$ cat config.mk
export PLATFORM = asap7
export DESIGN_NAME = cache_controller
export DESIGN_NICKNAME = d
export VERILOG_FILES = /design/src/rtl/cache_ctrl_pkg.sv /design/src/rtl/cache_ctrl_fill_seq.sv /design/src/rtl/cache_controller.sv
export SDC_FILE = /design/constraint.sdc
export NUM_CORES = 1
export LEC_CHECK = 0
export ABC_AREA = 1
export BUFFER_PORTS_ARGS = -buffer_cell BUFx2_ASAP7_75t_R
export CAP_MARGIN = 20
export CORE_ASPECT_RATIO = 0.75
export CORE_MARGIN = 1.2
export CORE_UTILIZATION = 55
export CORNER = TC
export DETAILED_ROUTE_END_ITERATION = 12
export PLACE_DENSITY = 0.91
export SYNTH_ARGS = -nofsm -noshare
export SYNTH_HDL_FRONTEND = slang
export SYNTH_SLANG_ARGS = --single-unit
$ cat constraint.sdc
# times in ps, capacitances in fF
create_clock -name clk -period 520 [get_ports clk]
set_clock_uncertainty 10 [all_clocks]
set_input_delay 52 -clock clk [delete_from_list [all_inputs] [get_ports clk]]
set_output_delay 52 -clock clk [all_outputs]
set_load 5 [all_outputs]
$ cat src/rtl/cache_ctrl_pkg.sv
// Shared types for the direct-mapped write-through cache controller.
package cache_ctrl_pkg;

  typedef enum logic [2:0] {
    IDLE,
    LOOKUP,
    WRITE,
    FILL_REQ,
    FILL_WAIT,
    RESP
  } state_t;

  localparam int unsigned STATS_WIDTH = 16;

  // Saturating increment for the optional hit/miss counters
  function automatic logic [STATS_WIDTH-1:0] sat_inc(input logic [STATS_WIDTH-1:0] v);
    return (&v) ? v : v + STATS_WIDTH'(1);
  endfunction

endpackage

$ cat src/rtl/cache_ctrl_fill_seq.sv
// Line-fill sequencer: beat counter, fill word address and last-beat flag.
module cache_ctrl_fill_seq #(
  parameter int unsigned ADDR_WIDTH     = 8,
  parameter int unsigned LOG_NUM_BLOCKS = 1
) (
  input  logic                                 clk,
  input  logic                                 rst,
  input  logic                                 i_clear,
  input  logic                                 i_advance,
  input  logic [ADDR_WIDTH-LOG_NUM_BLOCKS-1:0] i_line,
  output logic [LOG_NUM_BLOCKS-1:0]            o_beat,
  output logic [ADDR_WIDTH-1:0]                o_fill_addr,
  output logic                                 o_last
);

  logic [LOG_NUM_BLOCKS-1:0] r_beat;

  // Beats always run from 0 upward and wrap back to 0 after the last one
  always_ff @(posedge clk or negedge rst) begin
    if (!rst) begin
      r_beat <= '0;
    end else if (i_clear) begin
      r_beat <= '0;
    end else if (i_advance) begin
      r_beat <= r_beat + LOG_NUM_BLOCKS'(1);
    end
  end

  assign o_beat      = r_beat;
  assign o_fill_addr = {i_line, r_beat};
  assign o_last      = &r_beat;

endmodule

$ cat src/rtl/cache_controller.sv
// Direct-mapped, write-through, no-write-allocate cache controller, one request in flight.
// Optional hit/miss counters are built when CACHE_CTRL_STATS_EN is defined.
module cache_controller
  import cache_ctrl_pkg::*;
#(
  parameter int unsigned ADDR_WIDTH     = 8,
  parameter int unsigned DATA_WIDTH     = 32,
  parameter int unsigned LOG_NUM_BLOCKS = 1
) (
  input  logic                  clk,
  input  logic                  rst,
  input  logic                  cpu_req_valid,
  output logic                  cpu_req_ready,
  input  logic                  cpu_req_we,
  input  logic [ADDR_WIDTH-1:0] cpu_req_addr,
  input  logic [DATA_WIDTH-1:0] cpu_req_wdata,
  output logic                  cpu_resp_valid,
  output logic [DATA_WIDTH-1:0] cpu_resp_rdata,
  output logic                  cpu_resp_hit,
  output logic [ADDR_WIDTH-1:0] cache_address,
  output logic                  cache_write_en,
  output logic [DATA_WIDTH-1:0] cache_write_data,
  input  logic                  cache_hit,
  input  logic [DATA_WIDTH-1:0] cache_read_data,
  output logic                  mem_req_valid,
  input  logic                  mem_req_ready,
  output logic                  mem_req_we,
  output logic [ADDR_WIDTH-1:0] mem_req_addr,
  output logic [DATA_WIDTH-1:0] mem_req_wdata,
  input  logic                  mem_resp_valid,
  input  logic [DATA_WIDTH-1:0] mem_resp_rdata
`ifdef CACHE_CTRL_STATS_EN
  ,
  output logic [STATS_WIDTH-1:0] hit_count,
  output logic [STATS_WIDTH-1:0] miss_count
`endif
);

  state_t                    r_state;
  logic                      r_we;
  logic [ADDR_WIDTH-1:0]     r_addr;
  logic [DATA_WIDTH-1:0]     r_wdata;
  logic [DATA_WIDTH-1:0]     r_rdata;
  logic                      r_hit;

  logic [LOG_NUM_BLOCKS-1:0] w_beat;
  logic [ADDR_WIDTH-1:0]     w_fill_addr;
  logic                      w_last;
  logic                      w_is_target;

  cache_ctrl_fill_seq #(
    .ADDR_WIDTH    (ADDR_WIDTH),
    .LOG_NUM_BLOCKS(LOG_NUM_BLOCKS)
  ) u_fill_seq (
    .clk        (clk),
    .rst        (rst),
    .i_clear    (r_state == LOOKUP),
    .i_advance  ((r_state == FILL_WAIT) && mem_resp_valid),
    .i_line     (r_addr[ADDR_WIDTH-1:LOG_NUM_BLOCKS]),
    .o_beat     (w_beat),
    .o_fill_addr(w_fill_addr),
    .o_last     (w_last)
  );

  assign w_is_target = (w_beat == r_addr[LOG_NUM_BLOCKS-1:0]);

  // Request sequencing; load data and hit flag are held for the response cycle
  always_ff @(posedge clk or negedge rst) begin
    if (!rst) begin
      r_state <= IDLE;
      r_we    <= 1'b0;
      r_addr  <= '0;
      r_wdata <= '0;
      r_rdata <= '0;
      r_hit   <= 1'b0;
    end else begin
      case (r_state)
        IDLE: begin
          if (cpu_req_valid) begin
            r_we    <= cpu_req_we;
            r_addr  <= cpu_req_addr;
            r_wdata <= cpu_req_wdata;
            r_rdata <= '0;
            r_hit   <= 1'b0;
            r_state <= LOOKUP;
          end
        end
        LOOKUP: begin
          r_hit <= cache_hit;
          if (r_we) begin
            r_state <= WRITE;
          end else if (cache_hit) begin
            r_rdata <= cache_read_data;
            r_state <= RESP;
          end else begin
            r_state <= FILL_REQ;
          end
        end
        WRITE:    if (mem_req_ready) r_state <= RESP;
        FILL_REQ: if (mem_req_ready) r_state <= FILL_WAIT;
        FILL_WAIT: begin
          if (mem_resp_valid) begin
            if (w_is_target) r_rdata <= mem_resp_rdata;
            r_state <= w_last ? RESP : FILL_REQ;
          end
        end
        RESP:    r_state <= IDLE;
        default: r_state <= IDLE;
      endcase
    end
  end

  // Kept apart from the write strobe: the cache's hit is combinational on this address
  always_comb begin
    cache_address = '0;
    if (r_state == LOOKUP)         cache_address = r_addr;
    else if (r_state == FILL_WAIT) cache_address = w_fill_addr;
  end

  always_comb begin
    cpu_req_ready    = (r_state == IDLE);
    cpu_resp_valid   = (r_state == RESP);
    cpu_resp_rdata   = '0;
    cpu_resp_hit     = 1'b0;
    cache_write_en   = 1'b0;
    cache_write_data = '0;
    mem_req_valid    = 1'b0;
    mem_req_we       = 1'b0;
    mem_req_addr     = '0;
    mem_req_wdata    = '0;
    case (r_state)
      LOOKUP: begin
        if (r_we && cache_hit) begin
          cache_write_en   = 1'b1;
          cache_write_data = r_wdata;
        end
      end
      WRITE: begin
        mem_req_valid = 1'b1;
        mem_req_we    = 1'b1;
        mem_req_addr  = r_addr;
        mem_req_wdata = r_wdata;
      end
      FILL_REQ: begin
        mem_req_valid = 1'b1;
        mem_req_addr  = w_fill_addr;
      end
      FILL_WAIT: begin
        if (mem_resp_valid) begin
          cache_write_en   = 1'b1;
          cache_write_data = mem_resp_rdata;
        end
      end
      RESP: begin
        cpu_resp_rdata = r_rdata;
        cpu_resp_hit   = r_hit;
      end
      default: ;
    endcase
  end

`ifdef CACHE_CTRL_STATS_EN
  logic [STATS_WIDTH-1:0] r_hit_count;
  logic [STATS_WIDTH-1:0] r_miss_count;

  // Counted once per request, at the tag decision
  always_ff @(posedge clk or negedge rst) begin
    if (!rst) begin
      r_hit_count  <= '0;
      r_miss_count <= '0;
    end else if (r_state == LOOKUP) begin
      if (cache_hit) r_hit_count  <= sat_inc(r_hit_count);
      else           r_miss_count <= sat_inc(r_miss_count);
    end
  end

  assign hit_count  = r_hit_count;
  assign miss_count = r_miss_count;
`endif

endmodule

==> results_dict.tcl, run 1 <==
set metrics [dict create \
    result_of_the_run "finished, final reports clean" \
    detail_route.wirelength_um 2180 \
    ys_top_cells_by_area "DFFASRHQNx1_ASAP7_75t_R, AND3x1_ASAP7_75t_R, INVx1_ASAP7_75t_R" \
    setup_viol 0 \
    insertedDiodeCount 0 \
    grt_pass1_wl_um 3370 \
    first_global_vias 6687 \
    fp-row-count 39 \
    report.final.slew_viol_count 0 \
    clk_root_buffer_cell "BUFx4_ASAP7_75t_R" \
    timing.final.hold_violations 0 \
    synth_cells 673 \
    grt_start_max_net_pins 45 \
    timing.critical_path.fanout_max 35 \
    fmax_mhz 2050 \
    seq_area_frac_synth_pct 35.3 \
    post_drt_via_cell_ratio 6.79 \
    clock_latency_ps 65 \
    cellInternalPower_mw 0.670 \
    kind_of_end_point_of_the_critical_path "output port" \
    critical_path_required_ps 458 \
    yosysTopAreaCellShare_pct 35.3 \
    cts.repair_timing.setup_buffer_count 0 \
    final.setup.tns_ps 0 \
    post-route-cell-area_um2 104 \
    post_cts_resize_count 0 \
    fin_crit_sh_pct 93.7 \
    finalCoreUtilization_pct 69.4 \
    final_nets 1057 \
    fillCellCount 814 \
    cts_tree "built" \
    leakage_nw 79.3 \
    power.share.sequential_pct 24.4 \
    die_w_um 16.6 \
    yosysUniqueCellTypes 27 \
    routed_wire_length_per_instance_um 2.11 \
    transition_at_the_pin_with_the_smallest_max_transition_slack_ps 224 \
    power.density_nw_per_um2 13300 \
    timing_worst_setup_path_type "reg -> out" \
    sequential_cell_area_um2 29.6 \
    signed_area_change_from_the_synthesized_netlist_to_the_final_layout_pct 23.9 \
    power.share.combinational_pct 67.1 \
    cts.hold.buffers_added 0 \
    power.clock.fraction_pct 8.5 \
    grt_setup_unrepaired "false" \
    drt_first_pass_iters 4 \
    fin_crit_ps 487 \
    first_iter_violations 205 \
    multi_input_area_um2 42.5 \
    cp.arrival_ps 425 \
    yosysWarnings 1 \
    irDropWorstVdd_uv 6620 \
    synth_top_cell_by_area "DFFASRHQNx1_ASAP7_75t_R" \
    share_of_cells_above_drive_strength_1_pct 35.9 \
    netSwitchingFraction_pct 51.3 \
    floorplan.initialDensity_pct 56.0 \
    route.vias.total 6983 \
    worst_case_reg_to_reg_path_depth 8 \
    critPathLaunchType "register" \
    netlist_area_um2 83.7 \
    post_synth.cell_area_avg_um2 0.124 \
    die_y_um 13.1 \
    drv_cap 0 \
    io_buffers 228 \
    total_half_perimeter_wirelength_after_legalization_and_detailed_placement_um 1710 \
    path_clk_slew_ps 25 \
    gpl.final_weighted_congestion 0.571 \
    min_path_type "in -> async" \
    cts-root-to-sink-buffers 2 \
    yosys_register_bits 78 \
    slew_headroom_pct 30.1 \
    cts_num_sinks 78 \
    grt_remaining_overflow 0 \
    route.antenna.remaining_nets 0 \
    core-area_um2 150 \
    design.die.area_um2 218 \
    cts-htree-levels 3 \
    cts_inserted_buffers 9 \
    boundaryPins 229 \
    dpl_cell_area_um2 102 \
    netSwitchingPower_mw 0.705 \
    grt_util_all_layers_pct 12.2 \
    route.detailed.drc 0 \
]
-- flip-flops by register name, indices dropped and copies added (netlist names) --
name	cells
r_rdata	32
r_wdata	32
r_addr	8
r_state	3
r_hit	1
r_we	1
u_fill_seq.o_beat	1
-- power groups by stage --
stage	Sequential, mW	Clock, mW	Combinational (mW)
floorplan	0.336	0	0.828
global placement	0.339	0	0.907
detailed placement	0.341	0	0.918
CTS	0.336	0.117	0.920
global route	0.340	0.123	0.964
finish	0.335	0.117	0.923
-- area by class of cell --
type / instances / share of cell area, %
Tie cell: 78 / 3.29
Timing Repair Buffer: 240 / 17.2
Clock buffer: 12 / 1.35
Tap cell: 78 / 2.19
Multi-Input combinational cell: 395 / 41.0
Sequential cell: 78 / 28.5
Clock inverter: 4 / 0.323
Inverter: 144 / 6.14
-- logic make-up after synthesis --
group           share of synthesized area, %
other cells                           0.0522
simple gates                            30.0
buf+inv                                 13.8
xor+xnor                               0.192
compound gates                          20.6
flops                                   35.3
-- stage by stage --
step	instances	power (mW)	hold WS (ps)	setup slack, ps
after global placement	1013	1.25	61.3	102
after floorplan	750	1.16	20.8	184
after detailed placement	1013	1.26	62.2	94.6
after global routing	1029	1.43	0.999	16.2
after CTS	1029	1.37	1.57	35.0
final	1029	1.38	0.987	32.9
-- cell usage after synthesis (all sizes together) --
library cell  instances
OA21                 12
BUF                  55
DFFASRHQN            78
AOI21                32
AND2                 35
TIEHI                 1
NAND2                43
NAND3                 1
NOR3                 34
AO32                 32
AND3                 82
INV                 144
OR3                   1
AOI211                1
XOR2                  1
OAI21                37
AOI22                 1
AO21                 45
NOR2                 38
-- cell usage in the layout (no fill, tap or decap) --
cell / n
NAND2x1_ASAP7_75t_R: 40
INVx3_ASAP7_75t_R: 2
AOI211x1_ASAP7_75t_R: 1
BUFx10_ASAP7_75t_R: 2
AOI21x1_ASAP7_75t_R: 32
AO21x1_ASAP7_75t_R: 45
BUFx3_ASAP7_75t_R: 9
INVx4_ASAP7_75t_R: 1
OAI21x1_ASAP7_75t_R: 37
TIEHIx1_ASAP7_75t_R: 78
AOI22x1_ASAP7_75t_R: 1
BUFx6f_ASAP7_75t_R: 3
OA21x2_ASAP7_75t_R: 12
INVx6_ASAP7_75t_R: 1
BUFx2_ASAP7_75t_R: 229
OR3x1_ASAP7_75t_R: 1
DFFASRHQNx1_ASAP7_75t_R: 78
NAND3x1_ASAP7_75t_R: 1
INVx1_ASAP7_75t_R: 143
AND2x2_ASAP7_75t_R: 35
XOR2x2_ASAP7_75t_R: 1
AND3x1_ASAP7_75t_R: 82
NOR3x1_ASAP7_75t_R: 34
NAND2x2_ASAP7_75t_R: 3
BUFx4_ASAP7_75t_R: 9
AO32x1_ASAP7_75t_R: 32
NOR2x1_ASAP7_75t_R: 5
INVx5_ASAP7_75t_R: 1
NOR2x2_ASAP7_75t_R: 33
-- path summary, 6_finish.rpt --
kind                                  start                  end  slack, ps
worst max-delay path             r_state[0]  cache_write_data[4]         33
worst min-delay path                    rst           r_rdata[6]          1
worst max register to register   r_state[0]          r_rdata[20]         74
worst min register to register  r_rdata[16]          r_rdata[16]         61
max in group asynchronous               rst           r_wdata[7]        388
min in group clk                  cache_hit           r_state[1]          3
-- critical path, cell delays in order, from the launching register on --
cell and delay, ps:
DFFASRHQNx1_ASAP7_75t_R 70, BUFx3_ASAP7_75t_R 55, INVx1_ASAP7_75t_R 42, NAND3x1_ASAP7_75t_R 48, NOR2x1_ASAP7_75t_R 19, BUFx3_ASAP7_75t_R 45
AO32x1_ASAP7_75t_R 45, BUFx2_ASAP7_75t_R 30
-- layer usage --
layer / up-vias / global-route usage, % / wire [um]
M1: 2634 / - / -
M2: 3601 / 27.2 / 738
M3: 613 / 21.5 / 916
M4: 133 / 7.64 / 380
M5: 2 / 4.12 / 139
M6: 0 / 0 / 0
M7: - / 0 / 0
(Power assumes the default switching activity.)
==> inputs of run 2 (changes only) <==
Settings changed: ABC_AREA 1 to not set, CORE_UTILIZATION 55 to 54, PLACE_DENSITY 0.91 to not set, PLACE_DENSITY_LB_ADDON set to 0.08, SYNTH_HIERARCHICAL set to 1, SYNTH_MINIMUM_KEEP_SIZE set to 0.
==> results_dict.tcl, run 2 <==
set metrics [dict create \
    result_of_the_run "finished, final reports clean" \
    cts_inserted_buffers 9 \
    cts_num_sinks 78 \
    layout.cells.most_common_list "BUFx2_ASAP7_75t_R, DFFASRHQNx1_ASAP7_75t_R, TIEHIx1_ASAP7_75t_R" \
    post_cts_resize_count 0 \
    kind_of_end_point_of_the_critical_path "output port" \
    timing.final.ws_setup_ps 23.5 \
    place.detailed.instances 861 \
    design.die.area_um2 196 \
    route.detailed.drc 0 \
    final.setup.tns_ps 0 \
    irDropWorstVdd_uv 5770 \
    timing.final.hold_violations 0 \
    synth.top_cells.by_count "DFFASRHQNx1_ASAP7_75t_R, NOR2x1_ASAP7_75t_R, AOI21x1_ASAP7_75t_R" \
    min_path_type "in -> reg" \
    transition_at_the_pin_with_the_smallest_max_transition_slack_ps 237 \
    cts_tree "built" \
    dp_worst_setup_slack_ps 105 \
    top_regs "r_rdata x32, r_wdata x32, r_addr x8" \
    path_delay_family "simple AND/OR/NAND/NOR gates" \
    share_of_cells_above_drive_strength_1_pct 35.2 \
    timing.hold.worst_path_depth 2 \
    grt_pass1_wl_um 3130 \
    grt_remaining_overflow 0 \
    cp.arrival_ps 434 \
    seq_area_frac_synth_pct 40.9 \
    netlist_area_um2 72.2 \
    setup_viol 0 \
    timing_worst_setup_path_type "reg -> out" \
    drt_first_pass_iters 4 \
    grt_setup_unrepaired "false" \
    instances_no_fill 877 \
    synth_top_cell_by_area "DFFASRHQNx1_ASAP7_75t_R" \
    post_synth.cell_area_avg_um2 0.134 \
    fin_crit_sh_pct 95.5 \
    die_w_um 15.8 \
    boundaryPins 229 \
    ys_dominant_reg_cell "DFFASRHQNx1_ASAP7_75t_R" \
    insertedDiodeCount 0 \
    detail_route.wirelength_um 2060 \
    max_stage_delay_ps 111 \
    yosysUniqueCellTypes 26 \
    post_drt_via_cell_ratio 7.29 \
    first_iter_violations 165 \
    cts-root-to-sink-buffers 2 \
    cts-htree-levels 3 \
    crit_buf_inv 1 \
    finalCoreUtilization_pct 71.2 \
    clock_latency_ps 63 \
    worst_path_most_repeated_cell "AND3x1_ASAP7_75t_R" \
    worst_case_reg_to_reg_path_depth 7 \
    proportion_of_synthesized_flip_flops_having_asynchronous_set_or_reset_pct 100 \
    critPathLaunchType "register" \
    report.final.slew_viol_count 0 \
    whs_endpoint "r_hit" \
    first_global_vias 5984 \
    grt_start_max_net_pins 65 \
    critical_path.reg2reg.endpoint "r_rdata[19]" \
    final_nets 911 \
    yosysTopAreaCellShare_pct 40.9 \
    floorplan.initialDensity_pct 56.0 \
    route.antenna.remaining_nets 0 \
    final_common_cell "BUFx2_ASAP7_75t_R" \
    fillCellCount 756 \
    cts.repair_timing.setup_buffer_count 0 \
    cts.hold.buffers_added 0 \
    timing.critical_path.fanout_max 33 \
    fin_crit_ps 496 \
    routed_wire_length_per_instance_um 2.35 \
    gpl.final_weighted_congestion 0.649 \
    io_buffers 228 \
    core-area_um2 129 \
    grt_util_all_layers_pct 12.6 \
    clk_root_buffer_cell "BUFx4_ASAP7_75t_R" \
    drv_cap 0 \
    total_half_perimeter_wirelength_after_legalization_and_detailed_placement_um 1620 \
    fp-row-count 36 \
    power.density_nw_per_um2 13400 \
    slew_headroom_pct 25.8 \
    yosysWarnings 33 \
    ys_top_cells_by_area "DFFASRHQNx1_ASAP7_75t_R, AOI21x1_ASAP7_75t_R, NOR2x1_ASAP7_75t_R" \
    hold_path_startpoint "cache_hit" \
    crit_chain "AND3x1 > AND3x1 > AO32x1 > BUFx2" \
    critical_path_required_ps 458 \
    synth_cells 538 \
    synth.most_common_cell "DFFASRHQNx1_ASAP7_75t_R" \
    die_y_um 12.4 \
    signed_area_change_from_the_synthesized_netlist_to_the_final_layout_pct 27.2 \
    path_clk_slew_ps 25 \
    fmax_mhz 2010 \
    leakage_nw 66.7 \
    route.vias.total 6396 \
    yosys_register_bits 78 \
    cell_with_the_largest_stage_delay_on_the_worst_path "AND3x1_ASAP7_75t_R" \
    critical_path.reg2reg.startpoint "r_state[1]" \
    r2r_setup_slack_ps 126 \
]
## run 2: changes by cell type after synthesis, moves of 34 or more
| cell | change |
|---|---|
| NAND2x1_ASAP7_75t_R | -39 |
| OAI21x1_ASAP7_75t_R | -37 |
| INVx1_ASAP7_75t_R | -90 |
| AND3x1_ASAP7_75t_R | -37 |
| NOR2x1_ASAP7_75t_R | +63 |
| NOR3x1_ASAP7_75t_R | -34 |
## run 2: stage by stage
step | power [mW] | hold slack [ps] | instance area [um2]
global route | 1.27 | 0.198 | 91.9
CTS | 1.23 | 1.82 | 91.9
global placement | 1.09 | 49.6 | 89.9
floorplan | 1.02 | 20.8 | 75.6
detailed placement | 1.10 | 50.3 | 89.9
finish | 1.23 | 3.26 | 91.9
## run 2: kinds of logic (layout without fill, tap and decap cells)
family          Yosys count  in the layout  synth area share, %
flops                    78             78                 40.9
xor+xnor                  2              2                0.464
simple gates            143            143                 17.4
other cells               2             78                0.121
buf+inv                 117            308                 10.8
compound gates          196            196                 30.2
## run 2: worst max-delay path by stage
stage                     from                    to  slack [ps]  cells after the start
floorplan           r_state[0]     mem_req_wdata[10]         208                      7
global placement    r_state[2]  cache_write_data[14]         114                      4
detailed placement  r_state[2]  cache_write_data[26]         105                      4
CTS                 r_state[2]  cache_write_data[14]          31                      4
global route        r_state[2]  cache_write_data[14]          11                      4
finish              r_state[2]  cache_write_data[14]          24                      4
## run 2: final cells by class
class / instances / area [um2] / share of cell area, %
inverters: 53 / 2.32 / 2.52
tie cells: 78 / 3.41 / 3.71
well taps: 72 / 2.10 / 2.28
flip-flops and latches: 78 / 29.6 / 32.2
multi-input cells: 341 / 34.8 / 37.8
clock inverters: 3 / 0.262 / 0.286
repair buffers: 239 / 17.8 / 19.3
clock buffers: 13 / 1.71 / 1.86
## run 2: metal layers
| metal | wire length (um) | global-route usage (%) | vias up |
|---|---|---|---|
| M1 | - | - | 2311 |
| M2 | 648 | 27.8 | 3287 |
| M3 | 925 | 23.4 | 624 |
| M4 | 319 | 5.88 | 174 |
| M5 | 164 | 5.33 | 0 |
| M6 | 0 | 0 | 0 |
| M7 | 0 | 0 | - |
## run 2: where the power goes
| part | internal, mW | switching, mW | leakage, nW |
|---|---|---|---|
| Sequential | 0.307 | 0.0721 | 13.4 |
| Clock | 0.0643 | 0.0626 | 2.54 |
| Combinational | 0.268 | 0.456 | 50.8 |
| Total | 0.639 | 0.590 | 66.7 |
